==> src/rtl/johnson_pkg.sv <==
// Shared types and code tables for the Johnson phase monitor.
// Both tables list the eight legal codes in sequence order, index 0 = 4'b0000.
package johnson_pkg;

   typedef enum logic [1:0] {
      ST_ACQUIRE = 2'd0,
      ST_TRACK   = 2'd1,
      ST_LOCKED  = 2'd2,
      ST_FAULT   = 2'd3
   } jpm_state_e;

   // Packed tables: element [i] holds the code at sequence index i.
   localparam logic [7:0][3:0] JC_TABLE_R = {4'b0001, 4'b0011, 4'b0111, 4'b1111,
                                             4'b1110, 4'b1100, 4'b1000, 4'b0000};
   localparam logic [7:0][3:0] JC_TABLE_L = {4'b1000, 4'b1100, 4'b1110, 4'b1111,
                                             4'b0111, 4'b0011, 4'b0001, 4'b0000};

   // Returns {legal, idx}; idx is 0 when the code is not in the table.
   function automatic logic [3:0] jc_index(input logic [3:0] code, input logic dir);
      logic [3:0] res;
      logic [3:0] entry;
      res = 4'b0000;
      for (int i = 0; i < 8; i++) begin
         entry = (dir == 1'b0) ? JC_TABLE_R[i] : JC_TABLE_L[i];
         if (code == entry) begin
            res = {1'b1, 3'(i)};
         end else begin
            res = res;
         end
      end
      return res;
   endfunction

endpackage

==> src/rtl/johnson_decode.sv <==
// Combinational Johnson code decoder: legality, binary index and one-hot phase
// for the sequence direction selected by DIR.
module johnson_decode
   import johnson_pkg::*;
#(
   parameter bit DIR = 1'b0
) (
   input  logic [3:0] code,
   output logic       legal,
   output logic [2:0] idx,
   output logic [7:0] onehot
);

   logic [3:0] lookup_s;

   // Table lookup and one-hot expansion; illegal codes give an all-zero phase
   always_comb begin
      lookup_s = jc_index(code, DIR);
      legal    = lookup_s[3];
      idx      = lookup_s[2:0];
      if (lookup_s[3]) begin
         onehot = 8'b0000_0001 << lookup_s[2:0];
      end else begin
         onehot = 8'b0000_0000;
      end
   end

endmodule

==> src/rtl/johnson_phase_monitor.sv <==
// Validates a sampled Johnson counter code stream step by step and publishes a
// registered phase, lock status, sticky error and revolution count.
module johnson_phase_monitor
   import johnson_pkg::*;
#(
   parameter bit          DIR      = 1'b0,
   parameter int unsigned LOCK_CNT = 8,
   parameter int unsigned REV_W    = 8
) (
   input  logic             clk,
   input  logic             rst,
   input  logic             en,
   input  logic [3:0]       q,
   input  logic             err_clr,
   output logic [7:0]       phase,
   output logic [2:0]       phase_idx,
   output logic             valid,
   output logic             locked,
   output logic             err,
   output logic [REV_W-1:0] rev_count
);

   localparam logic [7:0] LOCK_CNT_C = 8'(LOCK_CNT);

   jpm_state_e       state_r, state_nx_s;
   logic [7:0]       run_r, run_nx_s, run_inc_s;
   logic [2:0]       prev_r, prev_nx_s;
   logic [REV_W-1:0] rev_r, rev_nx_s;
   logic             err_r, err_nx_s;
   logic             locked_r;
   logic [7:0]       phase_r;
   logic [2:0]       phase_idx_r;
   logic             valid_r;

   logic             legal_s;
   logic [2:0]       idx_s;
   logic [7:0]       onehot_s;
   logic             step_s, hold_s, wrap_s, viol_s;

   johnson_decode #(.DIR(DIR)) u_decode (
      .code   (q),
      .legal  (legal_s),
      .idx    (idx_s),
      .onehot (onehot_s)
   );

   // Step classification against the previously accepted index
   always_comb begin
      step_s    = legal_s && (idx_s == 3'(prev_r + 3'd1));
      hold_s    = legal_s && (idx_s == prev_r);
      wrap_s    = (prev_r == 3'd7) && (idx_s == 3'd0);
      if (run_r < LOCK_CNT_C) begin
         run_inc_s = run_r + 8'd1;
      end else begin
         run_inc_s = run_r;
      end
   end

   // Next-state, run/revolution counters and sticky error
   always_comb begin
      state_nx_s = state_r;
      run_nx_s   = run_r;
      prev_nx_s  = prev_r;
      rev_nx_s   = rev_r;
      viol_s     = 1'b0;
      if (en) begin
         case (state_r)
            ST_ACQUIRE, ST_FAULT: begin
               if (legal_s) begin
                  state_nx_s = ST_TRACK;
                  run_nx_s   = 8'd0;
                  prev_nx_s  = idx_s;
               end else begin
                  state_nx_s = state_r;
               end
            end
            ST_TRACK: begin
               if (step_s) begin
                  run_nx_s  = run_inc_s;
                  prev_nx_s = idx_s;
                  if (run_inc_s == LOCK_CNT_C) begin
                     state_nx_s = ST_LOCKED;
                  end else begin
                     state_nx_s = ST_TRACK;
                  end
               end else if (hold_s) begin
                  state_nx_s = ST_TRACK;
               end else begin
                  state_nx_s = ST_FAULT;
                  viol_s     = 1'b1;
               end
            end
            ST_LOCKED: begin
               if (step_s) begin
                  prev_nx_s = idx_s;
                  if (wrap_s) begin
                     rev_nx_s = rev_r + REV_W'(1);
                  end else begin
                     rev_nx_s = rev_r;
                  end
               end else if (hold_s) begin
                  state_nx_s = ST_LOCKED;
               end else begin
                  state_nx_s = ST_FAULT;
                  viol_s     = 1'b1;
               end
            end
            default: begin
               state_nx_s = ST_ACQUIRE;
               run_nx_s   = 8'd0;
               prev_nx_s  = 3'd0;
            end
         endcase
      end else begin
         state_nx_s = state_r;
      end

      // A new violation wins over a simultaneous clear
      if (viol_s) begin
         err_nx_s = 1'b1;
      end else if (err_clr) begin
         err_nx_s = 1'b0;
      end else begin
         err_nx_s = err_r;
      end
   end

   // State, counters and registered outputs
   always_ff @(posedge clk) begin
      if (rst) begin
         state_r     <= ST_ACQUIRE;
         run_r       <= 8'd0;
         prev_r      <= 3'd0;
         rev_r       <= '0;
         err_r       <= 1'b0;
         locked_r    <= 1'b0;
         phase_r     <= 8'h00;
         phase_idx_r <= 3'd0;
         valid_r     <= 1'b0;
      end else begin
         state_r  <= state_nx_s;
         run_r    <= run_nx_s;
         prev_r   <= prev_nx_s;
         rev_r    <= rev_nx_s;
         err_r    <= err_nx_s;
         locked_r <= (state_nx_s == ST_LOCKED);
         if (en) begin
            phase_r <= legal_s ? onehot_s : 8'h00;
            valid_r <= legal_s;
            if (legal_s) begin
               phase_idx_r <= idx_s;
            end
         end
      end
   end

   assign phase     = phase_r;
   assign phase_idx = phase_idx_r;
   assign valid     = valid_r;
   assign locked    = locked_r;
   assign err       = err_r;
   assign rev_count = rev_r;

endmodule
==> config.mk <==
export PLATFORM = ihp-sg13g2
export DESIGN_NAME = johnson_phase_monitor
export DESIGN_NICKNAME = d
export VERILOG_FILES = /design/src/rtl/johnson_pkg.sv /design/src/rtl/johnson_decode.sv /design/src/rtl/johnson_phase_monitor.sv
export SDC_FILE = /design/constraint.sdc
export NUM_CORES = 1
export LEC_CHECK = 0
export BUFFER_PORTS_ARGS = -buffer_cell sg13g2_buf_2
export CORE_AREA = 20 20 104 107
export DETAILED_ROUTE_END_ITERATION = 8
export DIE_AREA = 0 0 124 127
export PLACE_DENSITY = 0.78
export RECOVER_POWER = 100
export SLEW_MARGIN = 20
export SYNTH_ARGS = -nofsm -noshare
export SYNTH_HDL_FRONTEND = slang
export SYNTH_SLANG_ARGS = --single-unit
==> constraint.sdc <==
create_clock -name clk -period 1.5 [get_ports clk]
set_input_delay 0.075 -clock clk [delete_from_list [all_inputs] [get_ports clk]]
set_output_delay 0.075 -clock clk [all_outputs]
set_load 0.03 [all_outputs]
==> results of run 1 <==
worst min path at each step:
stage               startpoint        end  depth (start not counted)
floorplan              err_clr        err                          2
global placement      run_r[7]   run_r[7]                          1
detailed placement    run_r[7]   run_r[7]                          1
CTS                        rst  prev_r[2]                          2
global route               rst  prev_r[2]                          2
finish                     rst  prev_r[2]                          2
cell usage in the layout, fill, tap and decap left out, types with 2 or more instances in the layout:
| cell type | instances |
|---|---|
| nor3_1 | 6 |
| a221oi_1 | 8 |
| or2_1 | 4 |
| nand3b_1 | 4 |
| xnor2_1 | 4 |
| nand4_1 | 8 |
| dfrbpq_1 | 35 |
| buf_4 | 9 |
| and2_1 | 18 |
| or4_1 | 2 |
| nor2b_1 | 8 |
| buf_2 | 6 |
| nand2_1 | 20 |
| a21o_1 | 5 |
| o21ai_1 | 13 |
| a21oi_1 | 24 |
| nand3_1 | 20 |
| or3_1 | 5 |
| buf_1 | 41 |
| tiehi | 35 |
| nor2_1 | 14 |
| inv_1 | 15 |
| nand2b_1 | 4 |
| xor2_1 | 5 |
| nor4_2 | 2 |
metrics by stage:
step | worst slack (ns) | instances | TNS [ns]
floorplan | 0.161 | 276 | 0
global placement | 0.0328 | 307 | 0
detailed placement | -0.00936 | 307 | -0.00936
CTS | 0.0196 | 321 | 0
global route | 0.0164 | 322 | 0
finish | 0.135 | 322 | 0
critical path: cells and delay by family, from the launching register on:
family,cells,cell delay (ns)
flip-flops,1,0.25
buffers and inverters,1,0.14
AND/OR/NAND/NOR,4,0.49
XOR/XNOR,2,0.36
final cells by class:
| class | count | area (um2) | area share |
|---|---|---|---|
| Sequential cell | 35 | 1710 | 0.395 |
| Tie cell | 35 | 254 | 0.0585 |
| Clock buffer | 9 | 131 | 0.0301 |
| Timing Repair Buffer | 47 | 352 | 0.0811 |
| Multi-Input combinational cell | 181 | 1810 | 0.416 |
| Inverter | 10 | 54.4 | 0.0125 |
| Clock inverter | 5 | 27.2 | 0.00627 |
report_power, final:
part,internal [W],switching [W],total (W)
clock,0.000229,0.000226,0.000455
combinational,0.0000682,0.000130,0.000198
sequential,0.00129,0.0000131,0.00130
Yosys cell counts (5+ instances only):
cell	count	area share
a21o_1	5	0.017
a21oi_1	23	0.055
a221oi_1	8	0.031
and2_1	18	0.043
buf_1	10	0.019
dfrbpq_1	35	0.45
inv_1	10	0.014
nand2_1	20	0.038
nand3_1	20	0.048
nand4_1	8	0.023
nor2_1	14	0.027
nor2b_1	8	0.019
nor3_1	5	0.012
o21ai_1	13	0.031
or3_1	5	0.017
xor2_1	5	0.019
registers in the layout, indices dropped and copies added, names as in the netlist:
name and flops:
err 1, locked 1, phase 8, phase_idx 3, prev_r 3, rev_count 8
run_r 8, state_r 2, valid 1
logic make-up (layout without fill, tap and decap cells):
kind of cell,count (synthesis),after routing
flops,35,35
compound gates,52,52
xor+xnor,9,9
simple gates,119,119
other cells,1,35
buf+inv,25,71
mux,1,1
routing by layer:
metal | vias up | track usage | share of wire
Metal3 | 28 | 0.0887 | 0.43
Metal5 | - | 0 | 0
Metal4 | 0 | 0 | 0.021
Metal2 | 781 | 0.159 | 0.55
Metal1 | 999 | - | -
repair_timing:
action / CTS / global route
setup buffers: 0 / 1
gates resized for setup: 0 / 2
setup endpoints to repair: 0 / 4
==> impl_metrics.tcl, run 1 <==
set metrics [dict create \
    cts_buffer_depth 2 \
    drive_above_1_share 0.0683 \
    final_core_util 0.625 \
    post-route-period-util 0.910 \
    dr_total_vias 1808 \
    hp-class "primary input to flop" \
    num_io_pins 30 \
    setup.worst_path.end "prev_r[1]" \
    gp_congestion 0.496 \
    power.density_nw_per_um2 451 \
    path_clk_slew_ns 0.05 \
    overflow 0 \
    grt_usage 0.0595 \
    dieWidth_um 124 \
    synth_seq_cells 35 \
    drt_wl_total_um 6230 \
    first_pass_iters 4 \
    cts_buffers 9 \
    ys.flop_type "dfrbpq_1" \
    synth_seq_area_share 0.453 \
    drc 0 \
    antenna_found_initial 0 \
    metal3_wirelength_um 2700 \
    rsz0062_at_grt "false" \
    postPlaceCellArea_um2 4220 \
    antenna_cells 0 \
    tritoncts "built" \
    leakage_nw 171 \
    reg2reg_to "prev_r[1]" \
    drv_slew 0 \
    n_tap_cell 0 \
    status "finished, final reports clean" \
    grt_max_degree 9 \
    synth_mux_area_frac 0.00527 \
    fmax_mhz 733 \
    start_util 0.545 \
    dpl.hpwl_um 4810 \
    startpoint "prev_r[1]" \
    synthToLayoutAreaGrowth_pct 14.6 \
    ant_nets 0 \
    synth.distinct_cells 34 \
    cts_hold_buf 0 \
    ir_drop_uv 3850 \
    worst-setup-path-type "flop to flop" \
    die_height_um 127 \
    path_cells "and2_1, xnor2_1, xnor2_1, nand4_1, buf_1, and3_1, nor3_1" \
    fillers 410 \
    reg2regPathDepth 7 \
    rr_startpoint "prev_r[1]" \
    core_area_um2 6950 \
    cpPeakStageDelay_ns 0.25 \
    setup_viol 0 \
    wl_metal4_um 132 \
    period_minus_slack_ns 1.36 \
    synthSimpleGateAreaFrac 0.294 \
    clkLatencyLatePin_ns 0.23 \
    cp_max_fo 8 \
    dieArea_um2 15700 \
    cp_data_required_time_ns 1.60 \
    finClkSkew_ns 0.00939 \
    grt_pass1_vias 1813 \
    timing.hold.ws_ns 0.0185 \
    num_rows 22 \
    critPathLaunchType "flop" \
    synthXorXnorAreaFrac 0.0345 \
    power_w 0.00196 \
    cts_sinks 35 \
    worstPathArrival_ns 1.46 \
    drv_fanout 0 \
    cap_violations 0 \
    r2r_slack_ns 0.14 \
    wl_per_cell_um 19.4 \
    grt_pass1_wl_um 10500 \
    worstMarginPinSlew_ns 0.335 \
    root_buffer "buf_4" \
    synth_comb_area_leader "simple AND/OR/NAND/NOR gates" \
    cp-end-kind "flop" \
    h-tree-depth 3 \
    syn_avg_cell_area_um2 15.7 \
    final_area_um2 4340 \
    hold_violations 0 \
    drt_iter0_markers 115 \
    synth-compound-area-share 0.144 \
    port_buffers 29 \
    wl_metal2_um 3400 \
    slew_headroom 0.866 \
    layout.nets 327 \
    synthCells 242 \
    viasPerCell 5.61 \
    syn_area_um2 3790 \
    yosysWarningCount 1 \
    crit_top_cell "xnor2_1" \
    critPathSlowestCell "dfrbpq_1" \
]
No activity file was read; power rests on OpenSTA's default activity.
==> run 2: changes to the inputs <==
clock period = 1.51 ns   (was 1.5 ns; I/O delays follow)
==> run 2 against run 1 <==
  * Sequential power hardly changed
  * Critical path type unchanged
  * Combinational power hardly changed
  * Clock skew is 0.0041 ns lower
  * First-iteration DRC count is 4.3% higher
==> impl_metrics.tcl, run 2 (synthesized netlist as in run 1, its figures left out) <==
set metrics [dict create \
    worstPathArrival_ns 1.50 \
    cts_buffers 9 \
    cpPeakStageDelay_ns 0.26 \
    drv_slew 0 \
    wl_per_cell_um 19.5 \
    fmax_mhz 722 \
    path_cells "and2_1, xnor2_1, xnor2_1, nand4_1, buf_2, a21o_1, a21oi_2" \
    final_cell_mix "37 x buf_1, 35 x dfrbpq_1, 35 x tiehi, 23 x a21oi_1" \
    grt_pass1_wl_um 10500 \
    cap_violations 0 \
    layout.nets 324 \
    reg2reg_to "prev_r[0]" \
    grt_max_degree 9 \
    port_buffers 29 \
    path_clk_slew_ns 0.04 \
    start_util 0.545 \
    dr_total_vias 1855 \
    die_height_um 127 \
    hold_violations 0 \
    cts_buffer_depth 2 \
    post-route-period-util 0.917 \
    overflow 0 \
    drt_wl_total_um 6220 \
    tritoncts "built" \
    leakage_nw 176 \
    cp.depth 7 \
    grt_pass1_vias 1842 \
    pre_cts_ws_ns 0.0321 \
    period_minus_slack_ns 1.38 \
    final_core_util 0.624 \
    multi_input_area_um2 1820 \
    drc 0 \
    cts_sinks 35 \
    setup_tns_ns 0 \
    critPathLaunchType "flop" \
    finalWorstSetupSlack_ns 0.125 \
    rsz0062_at_grt "false" \
    dieArea_um2 15700 \
    synthToLayoutAreaGrowth_pct 14.4 \
    grt_usage 0.0581 \
    clkLatencyLatePin_ns 0.23 \
    crit_top_cell "xnor2_1" \
    critPathBufInv 1 \
    fillers 385 \
    critPathSlowestCell "dfrbpq_1" \
    power.density_nw_per_um2 449 \
    startpoint "prev_r[0]" \
    cp-end-kind "flop" \
    final_common_cell "buf_1" \
    h-tree-depth 3 \
    dpl.hpwl_um 4810 \
    setup_viol 0 \
    first_pass_iters 4 \
    slew_headroom 0.858 \
    grt_use_metal3 0.0923 \
    ant_nets 0 \
    setup.worst_path.end "prev_r[0]" \
    cpLargestDelayFamily "XOR/XNOR gates" \
    num_rows 22 \
    status "finished, final reports clean" \
    gp_congestion 0.495 \
    cts_hold_buf 0 \
    viasPerCell 5.82 \
    core_area_um2 6950 \
    hp-class "primary input to flop" \
    drv_fanout 0 \
    antenna_cells 0 \
    dieWidth_um 124 \
    drt_iter0_markers 120 \
    num_io_pins 30 \
    antenna_found_initial 0 \
    cp_max_fo 7 \
    grtUsagemetal4 0 \
    regArea_um2 1710 \
    drive_above_1_share 0.0784 \
    use_metal2 0.148 \
    n_tap_cell 0 \
    r2r_slack_ns 0.13 \
    ir_drop_uv 2970 \
    grt_busiest_layer "Metal2" \
    root_buffer "buf_4" \
    worst-setup-path-type "flop to flop" \
    rr_startpoint "prev_r[0]" \
    reg2regPathDepth 7 \
    cp_data_required_time_ns 1.62 \
    finClkSkew_ns 0.00533 \
    worstMarginPinSlew_ns 0.356 \
]
## run 2: changes by cell type in the layout (fill, tap and decap cells not counted)
| cell | before | now |
|---|---|---|
| buf_2 | 6 | 7 |
| buf_1 | 41 | 37 |
| a21oi_1 | 24 | 23 |
| a21oi_2 | 1 | 2 |
| nor3_1 | 6 | 5 |
| nor3_2 | 1 | 2 |
## run 2: area by class of cell
type                            count  area share
Sequential cell                    35       0.396
Inverter                           10      0.0126
Multi-Input combinational cell    181       0.420
Clock buffer                        9      0.0302
Timing Repair Buffer               44      0.0766
Tie cell                           35      0.0586
Clock inverter                      5     0.00628
## run 2: repair_timing
item | CTS | global route
gates resized for setup | 0 | 2
setup buffers | 0 | 1
setup endpoints to repair | 0 | 4
hold endpoints to repair | 0 | 0
## run 2: worst min path at each step
stage / start / end / slack, ns / cells past startpoint
floorplan: err_clr / err / 0.21 / 2
global placement: run_r[4] / run_r[4] / 0.26 / 1
detailed placement: run_r[7] / run_r[7] / 0.26 / 1
CTS: rst / prev_r[2] / 0.02 / 2
global route: rst / prev_r[2] / 0.01 / 2
finish: rst / prev_r[0] / 0.03 / 2
## run 2: where the power goes
group	internal (W)	switching, W	total [W]
clock	0.000228	0.000228	0.000456
combinational	0.0000669	0.000128	0.000195
sequential	0.00128	0.0000138	0.00130
total	0.00158	0.000370	0.00195
## run 2: worst register-to-register path: stages, from the launching register on
cell	delay (ns)
dfrbpq_1	0.26
and2_1	0.14
xnor2_1	0.10
xnor2_1	0.25
nand4_1	0.19
buf_2	0.14
a21o_1	0.13
a21oi_2	0.06
## run 2: metrics by stage
step | hold slack [ns] | power [W] | instances | area, um2
after global routing | 0.0146 | 0.00202 | 319 | 4330
after floorplan | 0.211 | 0.00147 | 276 | 4040
after global placement | 0.264 | 0.00150 | 304 | 4200
final | 0.0306 | 0.00195 | 319 | 4330
after CTS | 0.0202 | 0.00196 | 318 | 4350
after detailed placement | 0.264 | 0.00150 | 304 | 4200
## run 2: routing by layer
layer | wire [um] | part of all wire | vias up
Metal1 | - | - | 985
Metal4 | 160 | 0.026 | 0
Metal3 | 2810 | 0.45 | 35
Metal5 | 0 | 0 | -
Metal2 | 3250 | 0.52 | 835
==> run 3: changes to the inputs <==
REMOVE_ABC_BUFFERS = 1   (was default)
==> run 3 against run 2 <==
  * Die area unchanged
  * Largest cell class unchanged
  * Worst setup slack improved by 0.040 ns
  * Count of clock-buffer cells in the layout unchanged
  * Routed wire length increased by 5.0%
  * Worst hold slack got worse by 0.0064 ns
  * Combinational power about the same
  * Flip-flop and latch count unchanged
  * First-iteration DRC count increased by 17%
  * Global-route usage increased by 0.19 points
  * Sequential power about the same
==> impl_metrics.tcl, run 3 (synthesized netlist as in run 1, its figures left out) <==
set metrics [dict create \
    tritoncts "built" \
    fmax_mhz 743 \
    core_area_um2 6950 \
    period_minus_slack_ns 1.35 \
    worstMarginPinSlew_ns 0.344 \
    h-tree-depth 3 \
    gp_congestion 0.479 \
    wl_per_cell_um 20.2 \
    fillers 379 \
    cts_resized 0 \
    drc 0 \
    finClkSkew_ns 0.00510 \
    slew_headroom 0.863 \
    wl_metal4_um 295 \
    grt_pass1_wl_um 10800 \
    drt_iter0_markers 140 \
    reg2regPathDepth 9 \
    rr_startpoint "prev_r[1]" \
    grt_max_degree 9 \
    reg2reg_to "rev_count[5]" \
    cts_setup_buffers 0 \
    critPathLaunchType "flop" \
    r2r_slack_ns 0.16 \
    first_pass_iters 4 \
    worst-setup-path-type "flop to flop" \
    post-route-period-util 0.891 \
    ant_nets 0 \
    cts_hold_buf 0 \
    port_buffers 29 \
    dieWidth_um 124 \
    num_io_pins 30 \
    drv_fanout 0 \
    dr_total_vias 1854 \
    setup_viol 0 \
    overflow 0 \
    setup_tns_ns 0 \
    share_comb_of_total_power 0.102 \
    netSwitchingPower_w 0.000366 \
    start_util 0.545 \
    hp-start "rst" \
    cts_sinks 35 \
    holdPathStages 2 \
    drv_slew 0 \
    hold_end "phase[6]" \
    viasPerCell 5.74 \
    leakage_nw 177 \
    wl_metal2_um 3580 \
    dpl.hpwl_um 5230 \
    layout.nets 328 \
    hold_violations 0 \
    cap_violations 0 \
    clkLatencyLatePin_ns 0.22 \
    final_core_util 0.625 \
    antenna_cells 0 \
    highest_layer "Metal5" \
    synthToLayoutAreaGrowth_pct 14.6 \
    cp_max_fo 8 \
    die_height_um 127 \
    antenna_found_initial 0 \
    hp-class "primary input to flop" \
    ir_drop_uv 3390 \
    cts_buffer_depth 2 \
    status "finished, final reports clean" \
    metal3_wirelength_um 2660 \
    dieArea_um2 15700 \
    drive_above_1_share 0.0681 \
    grt_pass1_vias 1856 \
    drt_wl_total_um 6530 \
    path_clk_slew_ns 0.04 \
    rsz0062_at_grt "false" \
    switching_share 0.188 \
    cp-end-kind "flop" \
    root_buffer "buf_4" \
    worstPathArrival_ns 1.44 \
    cts_buffers 9 \
    seqPwrFrac 0.666 \
    n_tap_cell 0 \
    grt_usage 0.0600 \
    num_rows 22 \
    timing.hold.ws_ns 0.0242 \
    final_cell_mix "41 x buf_1, 35 x dfrbpq_1, 35 x tiehi, 24 x a21oi_1" \
    cp_data_required_time_ns 1.61 \
    final_common_cell "buf_1" \
    power.density_nw_per_um2 448 \
    p_int_w 0.00158 \
    p_clk_frac 0.232 \
]
-- run 3: final cells by class --
cell class / count / area, um2 / share of cell area
Timing Repair Buffer: 48 / 361 / 0.0832
Clock inverter: 5 / 27.2 / 0.00627
Clock buffer: 9 / 131 / 0.0301
Tie cell: 35 / 254 / 0.0585
Inverter: 10 / 54.4 / 0.0125
Multi-Input combinational cell: 181 / 1800 / 0.415
Sequential cell: 35 / 1710 / 0.395
-- run 3: how the worst max path moves through the flow --
stage              start      endpoint  slack, ns  depth (start not counted)
6_report       prev_r[1]  rev_count[5]       0.16                          9
3_3_place_gp        q[0]  rev_count[6]       0.11                         10
5_1_grt        prev_r[1]     prev_r[2]       0.04                          7
3_5_place_dp        q[0]  rev_count[5]       0.04                         10
2_1_floorplan  prev_r[0]     prev_r[0]       0.21                          6
4_1_cts        prev_r[1]  rev_count[5]       0.12                          9
-- run 3: critical path, stage by stage (launching register included) --
cell and delay, ns:
dfrbpq_1 0.22, buf_1 0.12, nand2b_1 0.08, a221oi_1 0.05, nor4_2 0.15, buf_2 0.17
nand2_2 0.12, buf_1 0.12, or3_1 0.13, a21oi_1 0.07
-- run 3: metrics by stage --
step | cell area (um2) | setup slack (ns) | std cells | total power (W)
2_1_floorplan | 3830 | 0.210 | 261 | 0.00143
3_3_place_gp | 4230 | 0.112 | 309 | 0.00151
3_5_place_dp | 4230 | 0.0355 | 309 | 0.00151
4_1_cts | 4390 | 0.118 | 323 | 0.00196
5_1_grt | 4340 | 0.0398 | 323 | 0.00201
6_report | 4340 | 0.165 | 323 | 0.00194
-- run 3: power groups by stage --
stage	clock [W]	combinational (W)	sequential (W)
after detailed placement	0	0.000201	0.00131
after CTS	0.000466	0.000201	0.00129
after global placement	0	0.000196	0.00131
after floorplan	0	0.000115	0.00132
after global routing	0.000498	0.000221	0.00129
final	0.000452	0.000198	0.00129
-- run 3: routing by layer --
metal | track usage | vias up
Metal5 | 0 | -
Metal4 | 0.00396 | 2
Metal3 | 0.0840 | 55
Metal2 | 0.164 | 798
Metal1 | - | 999
